**config.mk**
```make
export PLATFORM = ihp-sg13g2
export DESIGN_NAME = divide
export DESIGN_NICKNAME = d
export VERILOG_FILES = /design/src/rtl/divide.sv
export SDC_FILE = /design/constraint.sdc
export NUM_CORES = 1
export LEC_CHECK = 0
export ABC_AREA = 1
export BUFFER_PORTS_ARGS = -buffer_cell sg13g2_buf_2
export CORE_MARGIN = 25
export CORE_UTILIZATION = 55
export CTS_BUF_LIST = sg13g2_buf_8
export CTS_CLUSTER_SIZE = 8
export DETAILED_ROUTE_END_ITERATION = 16
export GPL_ROUTABILITY_DRIVEN = 0
export PLACE_DENSITY = 0.77
export RECOVER_POWER = 100
export SYNTH_ARGS = -nofsm -noshare
export SYNTH_HDL_FRONTEND = slang
export SYNTH_SLANG_ARGS = --single-unit
```
**constraint.sdc**
```tcl
create_clock -name clk -period 6.85 [get_ports clk]
set_input_delay 1.37 -clock clk [delete_from_list [all_inputs] [get_ports clk]]
set_output_delay 1.37 -clock clk [all_outputs]
set_load 0.05 [all_outputs]
```
**src/rtl/divide.sv**
```systemverilog
`default_nettype none
// ============================================================================
// Module      : divide
// Description : Iterative radix-2 restoring integer divider for the RV64M
//               execute stage. Handles DIV/DIVU/REM/REMU and the 32-bit word
//               forms DIVW/DIVUW/REMW/REMUW. One operation in flight at a time.
//               The result leaves on a writeback-style port (result, valid,
//               rd address, write enable), like the multiplier.
//
// Ports       : clk          rising-edge clock
//               reset        asynchronous active-high reset
//               opr_a_i      dividend
//               opr_b_i      divisor
//               div_instr_i  valid divide operation presented this cycle
//               div_func_i   op select: 0 DIV, 1 DIVU, 2 REM, 3 REMU,
//                            4 DIVW, 5 DIVUW, 6 REMW, 7 REMUW
//                            (bit2 = word form, bit1 = remainder,
//                             bit0 = unsigned)
//               rd_addr_i    destination register
//               stall_i      freezes the unit
//               kill_i       aborts any in-flight operation
//               busy_o       unit occupied, upstream must not issue
//               div_res_o    result, held between pulses
//               valid_res_o  one-cycle result pulse
//               rd_addr_o    destination of the issued result
//               rd_wr_en_o   register write enable (same as valid_res_o)
//
// Revision    : 1.0 - initial release
// ============================================================================
module divide #(
    parameter int XLEN = 64
) (
    input  logic            clk,
    input  logic            reset,
    input  logic [XLEN-1:0] opr_a_i,
    input  logic [XLEN-1:0] opr_b_i,
    input  logic            div_instr_i,
    input  logic [2:0]      div_func_i,
    input  logic [4:0]      rd_addr_i,
    input  logic            stall_i,
    input  logic            kill_i,
    output logic            busy_o,
    output logic [XLEN-1:0] div_res_o,
    output logic            valid_res_o,
    output logic [4:0]      rd_addr_o,
    output logic            rd_wr_en_o
);

    localparam int c_cnt_w = $clog2(XLEN) + 1;
    localparam logic [c_cnt_w-1:0] c_n_full = c_cnt_w'(XLEN);
    localparam logic [c_cnt_w-1:0] c_n_word = c_cnt_w'(32);
    localparam logic [XLEN-1:0] c_most_neg = {1'b1, {(XLEN-1){1'b0}}};

    typedef enum logic [1:0] {
        IDLE   = 2'd0,
        CALC   = 2'd1,
        FINISH = 2'd2
    } state_t;

    state_t r_state;
    state_t w_next_state;

    // Registered operation context
    logic               r_is_word;
    logic               r_is_rem;
    logic               r_neg_q;
    logic               r_neg_r;
    logic [XLEN-1:0]    r_divisor;
    logic [XLEN-1:0]    r_rem;
    logic [XLEN-1:0]    r_quo;
    logic [c_cnt_w-1:0] r_count;
    logic [4:0]         r_rd;

    // Registered outputs
    logic [XLEN-1:0]    r_res;
    logic [4:0]         r_rd_out;
    logic               r_valid;

    // ---------------- operand decode ----------------
    logic            w_is_word;
    logic            w_is_rem;
    logic            w_is_signed;
    logic            w_sign_a;
    logic            w_sign_b;
    logic [XLEN-1:0] w_a_ext;
    logic [XLEN-1:0] w_b_ext;
    logic [XLEN-1:0] w_a_mag;
    logic [XLEN-1:0] w_b_mag;
    logic            w_div_zero;
    logic            w_overflow;

    assign w_is_word   = div_func_i[2];
    assign w_is_rem    = div_func_i[1];
    assign w_is_signed = ~div_func_i[0];

    assign w_sign_a = w_is_signed & (w_is_word ? opr_a_i[31] : opr_a_i[XLEN-1]);
    assign w_sign_b = w_is_signed & (w_is_word ? opr_b_i[31] : opr_b_i[XLEN-1]);

    // Word forms ignore the upper operand half: extend from bit 31 according
    // to signedness so a single negation yields the magnitude for both widths.
    assign w_a_ext = w_is_word ? {{(XLEN-32){w_sign_a}}, opr_a_i[31:0]} : opr_a_i;
    assign w_b_ext = w_is_word ? {{(XLEN-32){w_sign_b}}, opr_b_i[31:0]} : opr_b_i;
    assign w_a_mag = w_sign_a ? -w_a_ext : w_a_ext;
    assign w_b_mag = w_sign_b ? -w_b_ext : w_b_ext;

    assign w_div_zero = w_is_word ? (opr_b_i[31:0] == 32'd0) : (opr_b_i == '0);
    assign w_overflow = w_is_signed &
                        (w_is_word ? ((opr_a_i[31:0] == 32'h8000_0000) &&
                                      (opr_b_i[31:0] == 32'hFFFF_FFFF))
                                   : ((opr_a_i == c_most_neg) && (opr_b_i == '1)));

    // ---------------- one restoring step ----------------
    logic [XLEN:0] w_shift;
    logic [XLEN:0] w_diff;
    logic          w_qbit;

    assign w_shift = {r_rem, r_quo[XLEN-1]};
    assign w_diff  = w_shift - {1'b0, r_divisor};
    assign w_qbit  = ~w_diff[XLEN];

    // ---------------- result correction ----------------
    logic [XLEN-1:0] w_q_fix;
    logic [XLEN-1:0] w_r_fix;
    logic [XLEN-1:0] w_sel;
    logic [XLEN-1:0] w_result;

    assign w_q_fix  = r_neg_q ? -r_quo : r_quo;
    assign w_r_fix  = r_neg_r ? -r_rem : r_rem;
    assign w_sel    = r_is_rem ? w_r_fix : w_q_fix;
    assign w_result = r_is_word ? {{(XLEN-32){w_sel[31]}}, w_sel[31:0]} : w_sel;

    // ---------------- FSM ----------------
    always_ff @(posedge clk or posedge reset) begin
        if (reset) begin
            r_state <= IDLE;
        end else begin
            r_state <= w_next_state;
        end
    end

    always_comb begin
        w_next_state = r_state;
        if (kill_i) begin
            w_next_state = IDLE;
        end else if (!stall_i) begin
            case (r_state)
                IDLE: begin
                    if (div_instr_i) begin
                        w_next_state = (w_div_zero | w_overflow) ? FINISH : CALC;
                    end
                end
                CALC: begin
                    if (r_count == c_cnt_w'(1)) begin
                        w_next_state = FINISH;
                    end
                end
                FINISH:  w_next_state = IDLE;
                default: w_next_state = IDLE;
            endcase
        end
    end

    // ---------------- datapath ----------------
    always_ff @(posedge clk or posedge reset) begin
        if (reset) begin
            r_is_word <= 1'b0;
            r_is_rem  <= 1'b0;
            r_neg_q   <= 1'b0;
            r_neg_r   <= 1'b0;
            r_divisor <= '0;
            r_rem     <= '0;
            r_quo     <= '0;
            r_count   <= '0;
            r_rd      <= '0;
            r_res     <= '0;
            r_rd_out  <= '0;
            r_valid   <= 1'b0;
        end else begin
            // The pulse lasts one cycle; kill and stall cycles never issue.
            r_valid <= 1'b0;
            if (!kill_i && !stall_i) begin
                case (r_state)
                    IDLE: begin
                        if (div_instr_i) begin
                            r_is_word <= w_is_word;
                            r_is_rem  <= w_is_rem;
                            r_rd      <= rd_addr_i;
                            r_divisor <= w_b_mag;
                            r_count   <= w_is_word ? c_n_word : c_n_full;
                            if (w_div_zero) begin
                                // Preload the final answers; no sign fix-up.
                                r_neg_q <= 1'b0;
                                r_neg_r <= 1'b0;
                                r_quo   <= '1;
                                r_rem   <= opr_a_i;
                            end else if (w_overflow) begin
                                r_neg_q <= 1'b0;
                                r_neg_r <= 1'b0;
                                r_quo   <= opr_a_i;
                                r_rem   <= '0;
                            end else begin
                                r_neg_q <= w_sign_a ^ w_sign_b;
                                r_neg_r <= w_sign_a;
                                r_rem   <= '0;
                                // Word dividends sit in the top half so the
                                // first 32 shifts feed them in.
                                r_quo   <= w_is_word ? {w_a_mag[31:0], {(XLEN-32){1'b0}}}
                                                     : w_a_mag;
                            end
                        end
                    end
                    CALC: begin
                        r_rem   <= w_qbit ? w_diff[XLEN-1:0] : w_shift[XLEN-1:0];
                        r_quo   <= {r_quo[XLEN-2:0], w_qbit};
                        r_count <= r_count - c_cnt_w'(1);
                    end
                    FINISH: begin
                        r_res    <= w_result;
                        r_rd_out <= r_rd;
                        r_valid  <= 1'b1;
                    end
                    default: begin
                        r_valid <= 1'b0;
                    end
                endcase
            end
        end
    end

    assign busy_o      = (r_state != IDLE);
    assign div_res_o   = r_res;
    assign rd_addr_o   = r_rd_out;
    assign valid_res_o = r_valid;
    assign rd_wr_en_o  = r_valid;

endmodule
`default_nettype wire

```
; ---- Word level (Yosys, flattened, before mapping)
; Index checks and enable logic that the tools add are counted.
[word_totals]
output_inout_bits = 72
wordCells = 87
regBits = 280
input_bits = 141
[op_classes]
n_reduce_logical = 14
n_bitwise = 7
n_eq_ne = 11
muxes = 36
add_sub_neg = 6
[ops]
columns = op, count
row1 = $mux 64, 15
row2 = $neg 64->64, 4
row3 = $pmux 64 s2, 2
row4 = $eq 64x64->1 const B, 2
row5 = $sub 65x64->65, 1
row6 = $eq 32x32->1 const B, 2
row7 = $logic_not 64->1, 1
row8 = $logic_not 32->1, 1
row9 = $mux 7, 2
row10 = $pmux 7 s2, 1
row11 = $mux 1, 10
row12 = $mux 2, 5
row13 = $reduce_and 3->1, 3
row14 = $eq 7x1->1 const B, 1
row15 = $sub 7x1->7 const B, 1
row16 = $ne 3x3->1 const B, 2
row17 = $pmux 2 s2, 1
row18 = $reduce_bool 2->1, 2
row19 = $and 1x1->1, 3
row20 = $logic_and 1x1->1, 3
row21 = $eq 2x1->1 const B, 1
row22 = $eq 2x2->1 const B, 1
row23 = $logic_not 1->1, 2
row24 = $logic_not 2->1, 1
row25 = other kinds (6), 7

; ---- Depth between registers and ports, before layout
; Gate-level depths: netlist of run 1.
[depth]
ltp_word = 10
ltp_mapped = 48
ltp_nobuf = 46

; ---- Worst setup path before layout of run 1
; OpenSTA, ideal clock, no wires.
[synth_timing]
path_kind = input port to flip-flop
from = input port opr_a_i[0]
to = register r_quo[61]
setup_slack_ps = 1937
arrival_time_ps = 4783
path_buffers = 3
setup_time_ps = 130
stages = 41
t_required_ps = 6720
cell_sequence = buf_2 -> inv_4 -> nand4_1 -> nor2_1 -> nand2_2 -> nor2_1 -> nand3b_1 -> nor2_2 -> nand2_1 -> nor2_1 -> nand2b_1 -> or2_1 -> nor2_2 -> nand4_1 -> nand2b_1 -> nor3_2 -> nand3b_1 -> nor2_2 -> [5 not listed] -> buf_2 -> nor3_2 -> nand2_1 -> a21oi_2 -> nand2b_2 -> nor2b_2 -> nand2_2 -> nor2_2 -> nand2_2 -> nor2b_2 -> nand2_1 -> nand2_1 -> buf_4 -> nand3_1 -> xor2_1 -> nand2_1 -> nand2_1 -> o21ai_1
[synth_between]
elab_chain_cells = 8
word_cells_on_any_way = 14
classes_between = 1 x add/sub / 2 x eq/ne / 8 x mux / 1 x bitwise / 2 x reduce/logical
[synth_lines]
columns = item, line_no
row1 = start: declaration, 35  ; input logic [XLEN-1:0] opr_a_i,
row2 = $mux 64 (tied with other cells), 101  ; assign w_a_ext = w_is_word ? {{(XLEN-32){w_sign_a}}, opr_a_i[31:0]} : opr_a_i;
row3 = $neg 64->64 (tied with other cells), 103  ; assign w_a_mag = w_sign_a ? -w_a_ext : w_a_ext;
row4 = $mux 64 or $mux 1 (tied branches), "103, 108"
row5 = $mux 64 or $and 1x1->1 (tied branches), "207, 107"
row6 = $mux 64 *, 196  ; end else if (w_overflow) begin
row7 = $mux 64 *, 190  ; if (w_div_zero) begin
row8 = $mux 64 *, 184  ; if (div_instr_i) begin
row9 = $pmux 64 s2 *, 182  ; case (r_state)
row10 = end signal: assignment, 199  ; r_quo <= opr_a_i;
row11 = end signal: assignment, 207  ; r_quo <= w_is_word ? {w_a_mag[31:0], {(XLEN-32){1'b0}}}
row12 = end signal: assignment, 214  ; r_quo <= {r_quo[XLEN-2:0], w_qbit};
row13 = end: declaration, 70  ; logic [XLEN-1:0] r_quo;
; Every way passes the cells marked *; elsewhere a longest branch is shown, timed or not. The select of a mux whose other input is x is not followed.
; A chain may end at the register's enable or synchronous reset.

; ---- Worst setup path in the final report of run 1
[layout_timing]
from = input port opr_a_i[1]
to = register r_quo[57]
; The elaborated chain is that of the path after synthesis.

==> results of run 1 <==
[path summary, 6_finish.rpt]
| check | endpoint | depth (start not counted) |
|---|---|---|
| worst min register to register | div_res_o[49] | 2 |
| worst max register to register | div_res_o[63] | 39 |
| worst max-delay path | r_quo[57] | 39 |
| max in group asynchronous | r_state[1] | 8 |
| min in group asynchronous | r_rem[11] | 2 |
| worst min-delay path | div_res_o[49] | 2 |
[sequential cells by signal (all words and copies together) (netlist names), 2 cells and up]
name and count:
r_rd 5, r_quo 64, r_count 7, r_rem 64
r_divisor 64, rd_addr_o 5, r_state 2, div_res_o 64
[cell usage in the layout (no fill, tap or decap), drive strengths merged, types with 52 or more instances in the layout]
master	count
a22oi	163
o21ai	236
a21oi	435
xnor2	115
nand2	529
inv	428
dfrbpq	280
buf	549
nand2b	52
nand3b	58
nor2	369
nand3	263
[kinds of logic after synthesis]
group / Yosys count / share of synthesized area (%)
DFF: 280 / 32.9
and+or+nand+nor: 1435 / 28.7
AOI/OAI and AO/OA: 914 / 21.5
xor gates and xnor gates: 156 / 5.42
muxes: 15 / 0.652
buffers and inverters: 688 / 10.9
[worst min-delay path: cells and delay by family (launching register included)]
kind                   cells  cell delay (ps)
AOI/OAI and AO/OA          1               50
buffers and inverters      1               30
DFF                        1              170
[per-layer routing]
metal / global-route usage [%] / wire [microns] / vias up
Metal1: - / - / 12400
Metal2: 25.2 / 41700 / 10900
Metal3: 23.3 / 53500 / 885
Metal4: 0.686 / 7220 / 45
Metal5: 0.0480 / 449 / -
[power groups by stage]
stage | registers, mW | clock network [mW] | logic, mW
after floorplan | 3.31 | 0 | 1.88
after global placement | 3.11 | 0 | 2.69
after detailed placement | 3.12 | 0 | 2.71
after CTS | 3.11 | 0.973 | 2.73
after global routing | 3.15 | 1.04 | 3.02
final | 3.10 | 0.979 | 2.72
[layout make-up]
| cell class | count | area [sq um] | share of cell area (%) |
|---|---|---|---|
| multi-input cells | 2520 | 23400 | 52.5 |
| clock buffers | 50 | 1180 | 2.65 |
| inverters | 424 | 2350 | 5.28 |
| repair buffers | 499 | 3870 | 8.69 |
| flip-flops and latches | 280 | 13700 | 30.8 |
| clock inverters | 4 | 23.6 | 0.0530 |
[through the flow]
stage / util, % / hold slack, ps / setup slack (ps) / cell area [sq um]
detailed placement: 58.2 / 287 / 1290 / 43600
global route: 59.5 / 306 / 552 / 44500
floorplan: - / 270 / 546 / 41800
CTS: 59.8 / 298 / 1620 / 44800
finish: 59.5 / 293 / 954 / 44500
global placement: 58.2 / 283 / 1520 / 43600
==> flow_metrics.py, run 1 <==
metrics = {
    "outcome": {
        "status": "completed",
    },
    "clocking": {
        "ctsLongestPathBuffers": 3,
        "cts_root_buffer": "buf_8",
        "cts_resized": 0,
        "cts.sinks": 280,
        "cts_buffers": 45,
        "postCtsSetupBuffers": 0,
        "cts_tree": "built",
        "clkTransAtPathRegs_ps": 30,
        "holdBufCountCts": 0,
        "clk_latency_ps": 310,
        "cts.htree.levels": 3,
    },
    "power_and_ir_drop": {
        "power_frac_comb_pct": 40.0,
        "power_mw": 6.80,
        "power.leakage_nw": 2040,
        "powerDensity_mw_per_mm2": 153,
        "ir_worst_vdd_mv": 4.36,
        "p_seq_share_pct": 45.6,
        "p_int_mw": 4.30,
        "clock_power_share_pct": 14.4,
        "swShare_pct": 36.7,
        "switchingPower_mw": 2.50,
    },
    "synthesis": {
        "synth_area_per_cell_sq_um": 12.0,
        "synthesis.nets": 3629,
        "synth_top_flop_cell": "dfrbpq_1",
        "synth_area_leaders": "dfrbpq_1 (33%), a21oi_1 (9.4%), nand2_1 (8.8%)",
        "synth_commonest_cells": "nand2_1 (507), a21oi_1 (431), inv_1 (405), nor2_1 (340), dfrbpq_1 (280)",
        "synthesis.area_sq_mm": 0.0418,
        "synth-seq-cells": 280,
        "ys_warn_count": 1,
        "yosys.area.top_type": "dfrbpq_1",
        "ys_types": 38,
        "synth.most_common_cell": "nand2_1",
        "netlist_instances": 3488,
        "synth_top_area_share_pct": 32.9,
        "seq_area_frac_synth_pct": 32.9,
    },
    "setup_path": {
        "cpPeakStageDelay_ps": 250,
        "reg2reg_from": "r_quo[0]",
        "crit_path_end_kind": "register",
        "cp-start-kind": "primary input",
        "cp_max_fo": 8,
        "cp.arrival_ps": 6070,
        "slowest_stage": "nor3_1",
        "critPathLaunch": "opr_a_i[1]",
        "criticalPathCategory": "in2reg",
        "crit_required_ps": 7020,
        "critPathTopFamily": "simple AND/OR/NAND/NOR gates",
        "worst-path-buf-inv": 2,
        "regToRegSetupSlack_ps": 1250,
    },
    "detailed_routing": {
        "via_count": 24200,
        "vias_per_cell": 6.41,
        "drc": 0,
        "dr.pass1.iters": 5,
        "wl_per_cell_microns": 27.3,
        "dr.first_iter.drc_count": 1757,
        "wl_microns": 103000,
        "ant_nets": 0,
    },
    "floorplanning": {
        "die_w_microns": 326,
        "nWellTaps": 0,
        "rows": 72,
        "start_util_pct": 55.8,
        "die_y_microns": 326,
        "io_pins": 213,
        "dieArea_sq_mm": 0.106,
        "core_sq_mm": 0.0749,
    },
    "global_route": {
        "grt-ovfl-total": 0,
        "grt_pass1_wl_microns": 154000,
        "grt_max_degree": 9,
        "antenna_found_initial": 0,
        "grt.total_usage_pct": 12.3,
        "grt_pass1_vias": 23600,
    },
    "placement": {
        "place_inst": 3723,
        "port_buffers": 212,
        "hpwl_microns": 86300,
    },
    "timing": {
        "period_share_pct": 86.1,
        "period_minus_slack_ps": 5900,
        "rsz0062_at_grt": "false",
        "slew_headroom_pct": 41.8,
        "max_freq_ghz": 0.170,
        "slew_viol_final": 0,
        "tightest_slew_ps": 1460,
        "finClkSkew_ps": 20.6,
        "setup_viol": 0,
        "final_hold_viol_count": 0,
        "fanout_violations": 0,
        "setup-tns-final_ps": 0,
    },
    "layout": {
        "drive_gt1_share_pct": 6.46,
        "antennaDiodeCount": 0,
        "nets": 3911,
        "fillerInstances": 4382,
        "areaGrowthSynthToFinish_pct": 6.60,
        "fin_cells": 3777,
    },
    "run": {
        "maxCapViolCount": 0,
    },
    "hold_path": {
        "min_path_type": "reg2reg",
        "worstHoldStart": "div_res_o[49]",
    },
}
Note: power is estimated with default switching activity, not from simulation.
==> run 2, diff against run 1 <==
ABC_AREA = 0   (was 1)
==> flow_metrics.py, run 2 <==
metrics = {
    "outcome": {
        "status": "completed",
    },
    "setup_path": {
        "cp-start-kind": "primary input",
        "crit_required_ps": 7020,
        "criticalPathCategory": "in2reg",
        "cp.arrival_ps": 5680,
        "path_cells": "buf_1 > nor4_1 > and4_1 > nand4_1 > nor4_1 > nand4_1 > nor4_1 > nand4_1 > nor4_1 > nand4_1 > nor4_1 > nor2b_1 > o21ai_1 > nor2_1 > buf_1 > buf_1 > buf_1 > a22oi_1 > o21ai_1",
        "crit_path_end_kind": "register",
        "crit_path_frequent_cell": "nor4_1",
        "slowest_stage": "nor2_1",
        "cp_max_fo": 8,
        "cpPeakStageDelay_ps": 320,
    },
    "placement": {
        "hpwl_microns": 88400,
        "dp_slack_ps": 1580,
        "place_inst": 3478,
        "place_area_sq_mm": 0.0437,
        "port_buffers": 212,
    },
    "timing": {
        "slew_headroom_pct": 75.7,
        "finClkSkew_ps": 21.2,
        "whs_ps": 282,
        "final_hold_viol_count": 0,
        "period_minus_slack_ps": 5510,
        "rsz0062_at_grt": "false",
        "tightest_slew_ps": 610,
        "setup_viol": 0,
        "slew_viol_final": 0,
        "setup_ws_ps": 1340,
        "period_share_pct": 80.4,
        "setup-tns-final_ps": 0,
        "fanout_violations": 0,
        "max_freq_ghz": 0.181,
    },
    "synthesis": {
        "ys_types": 36,
        "synthesis.area_sq_mm": 0.0431,
        "seq_area_frac_synth_pct": 31.8,
        "synthMuxAreaShare_pct": 1.14,
        "synth-simple-area-share_pct": 24.6,
        "synth_area_leaders": "dfrbpq_1 (32%), o21ai_1 (11%), xnor2_1 (8.1%)",
        "synthesis.nets": 3572,
        "ys_warn_count": 1,
        "synth_compound_area_share_pct": 20.8,
        "synth_commonest_cells": "o21ai_1 (532), nand2_1 (470), buf_1 (433), dfrbpq_1 (280), xnor2_1 (240)",
        "synth.most_common_cell": "o21ai_1",
        "synthXorXnorAreaFrac_pct": 11.8,
        "synth_top_flop_cell": "dfrbpq_1",
        "synth-seq-cells": 280,
        "synth_area_per_cell_sq_um": 12.6,
        "synth_top_area_share_pct": 31.8,
        "synth_comb_area_leader": "simple AND/OR/NAND/NOR gates",
        "netlist_instances": 3431,
        "yosys.area.top_type": "dfrbpq_1",
    },
    "floorplanning": {
        "start_util_pct": 55.9,
        "dieArea_sq_mm": 0.109,
        "io_pins": 213,
        "core_sq_mm": 0.0771,
        "nWellTaps": 0,
        "die_y_microns": 330,
        "rows": 73,
        "die_w_microns": 330,
    },
    "global_route": {
        "antenna_found_initial": 0,
        "grt_pass1_vias": 23100,
        "grt-ovfl-total": 0,
        "grt.total_usage_pct": 12.3,
        "grt_pass1_wl_microns": 158000,
        "grt_max_degree": 9,
    },
    "clocking": {
        "clkTransAtPathRegs_ps": 30,
        "cts.htree.levels": 3,
        "holdBufCountCts": 0,
        "cts_resized": 0,
        "postCtsSetupBuffers": 0,
        "ctsLongestPathBuffers": 3,
        "cts_root_buffer": "buf_8",
        "clk_latency_ps": 310,
        "cts.sinks": 280,
        "cts_buffers": 45,
        "cts_tree": "built",
    },
    "power_and_ir_drop": {
        "power_frac_comb_pct": 38.0,
        "p_int_mw": 4.18,
        "clock_power_share_pct": 15.0,
        "switchingPower_mw": 2.24,
        "p_seq_share_pct": 47.1,
        "power.leakage_nw": 2220,
        "powerDensity_mw_per_mm2": 144,
        "swShare_pct": 34.8,
        "ir_worst_vdd_mv": 3.55,
        "power_mw": 6.42,
    },
    "hold_path": {
        "min_path_type": "reg2reg",
    },
    "layout": {
        "final_common_cell": "o21ai_1",
        "final_util_pct": 57.9,
        "fillerInstances": 4409,
        "drive_gt1_share_pct": 5.52,
        "areaGrowthSynthToFinish_pct": 3.58,
        "antennaDiodeCount": 0,
        "nets": 3666,
        "most-common-layout-cells": "o21ai_1 (532), nand2_1 (471), buf_1 (378)",
        "final_area_sq_mm": 0.0446,
        "fin_cells": 3531,
    },
    "detailed_routing": {
        "wl_microns": 105000,
        "wl_per_cell_microns": 29.8,
        "drc": 0,
        "ant_nets": 0,
        "dr.first_iter.drc_count": 2094,
        "vias_per_cell": 6.79,
        "via_count": 24000,
        "dr.pass1.iters": 6,
    },
    "run": {
        "maxCapViolCount": 0,
    },
}
-- run 2: cell count changes after synthesis, moves of 36 or more --
cell      delta
or2_1       +36
nor3_1      +52
xnor2_1    +125
nand2b_1    +48
nand3b_1    -46
buf_1      +212
inv_1      -273
a21oi_1    -193
a22oi_1     -97
nand3_1    -204
nor2_1     -101
nand2_1     -37
o21ai_1    +296
xor2_1      +70
-- run 2: layout make-up --
class / count / area (sq um) / share of cell area [%]
Clock inverter: 4 / 29.0 / 0.0650
Multi-Input combinational cell: 2551 / 25000 / 56.1
Inverter: 132 / 719 / 1.61
Timing Repair Buffer: 515 / 3990 / 8.93
Sequential cell: 280 / 13700 / 30.7
Clock buffer: 49 / 1160 / 2.59
-- run 2: power groups by stage --
| stage | sequential [mW] | clock [mW] | combinational [mW] |
|---|---|---|---|
| floorplan | 2.99 | 0 | 1.92 |
| global placement | 3.02 | 0 | 2.35 |
| detailed placement | 3.04 | 0 | 2.42 |
| CTS | 3.02 | 0.956 | 2.42 |
| global route | 3.07 | 1.02 | 2.67 |
| finish | 3.02 | 0.960 | 2.44 |
-- run 2: kinds of logic after synthesis --
| family | after synthesis |
|---|---|
| xor+xnor | 351 |
| compound gates | 926 |
| simple gates | 1247 |
| mux | 27 |
| buf+inv | 600 |
| flops | 280 |
-- run 2: worst paths after layout --
kind	startpoint	end	slack [ps]	cells after the start
max	opr_b_i[1]	r_rem[7]	1340	19
min in group asynchronous	reset	r_rem[47]	1440	2
min reg2reg	div_res_o[41]	div_res_o[41]	280	2
max in group asynchronous	reset	rd_addr_o[0]	3930	8
min	div_res_o[41]	div_res_o[41]	280	2
max reg2reg	r_rem[2]	div_res_o[62]	2490	19
-- run 2: per-layer routing --
metal | GRT usage, % | vias to the layer above | wire length, microns
Metal1 | - | 11800 | -
Metal5 | 0.0411 | - | 362
Metal2 | 26.7 | 11100 | 45400
Metal4 | 1.20 | 37 | 7480
Metal3 | 21.9 | 1045 | 51900
-- run 2: critical path, delay by kind of cell --
kind,cells,cell delay (ps)
AND/OR/NAND/NOR,12,3000
buffers and inverters,4,750
AO/OA/AOI/OAI,3,530
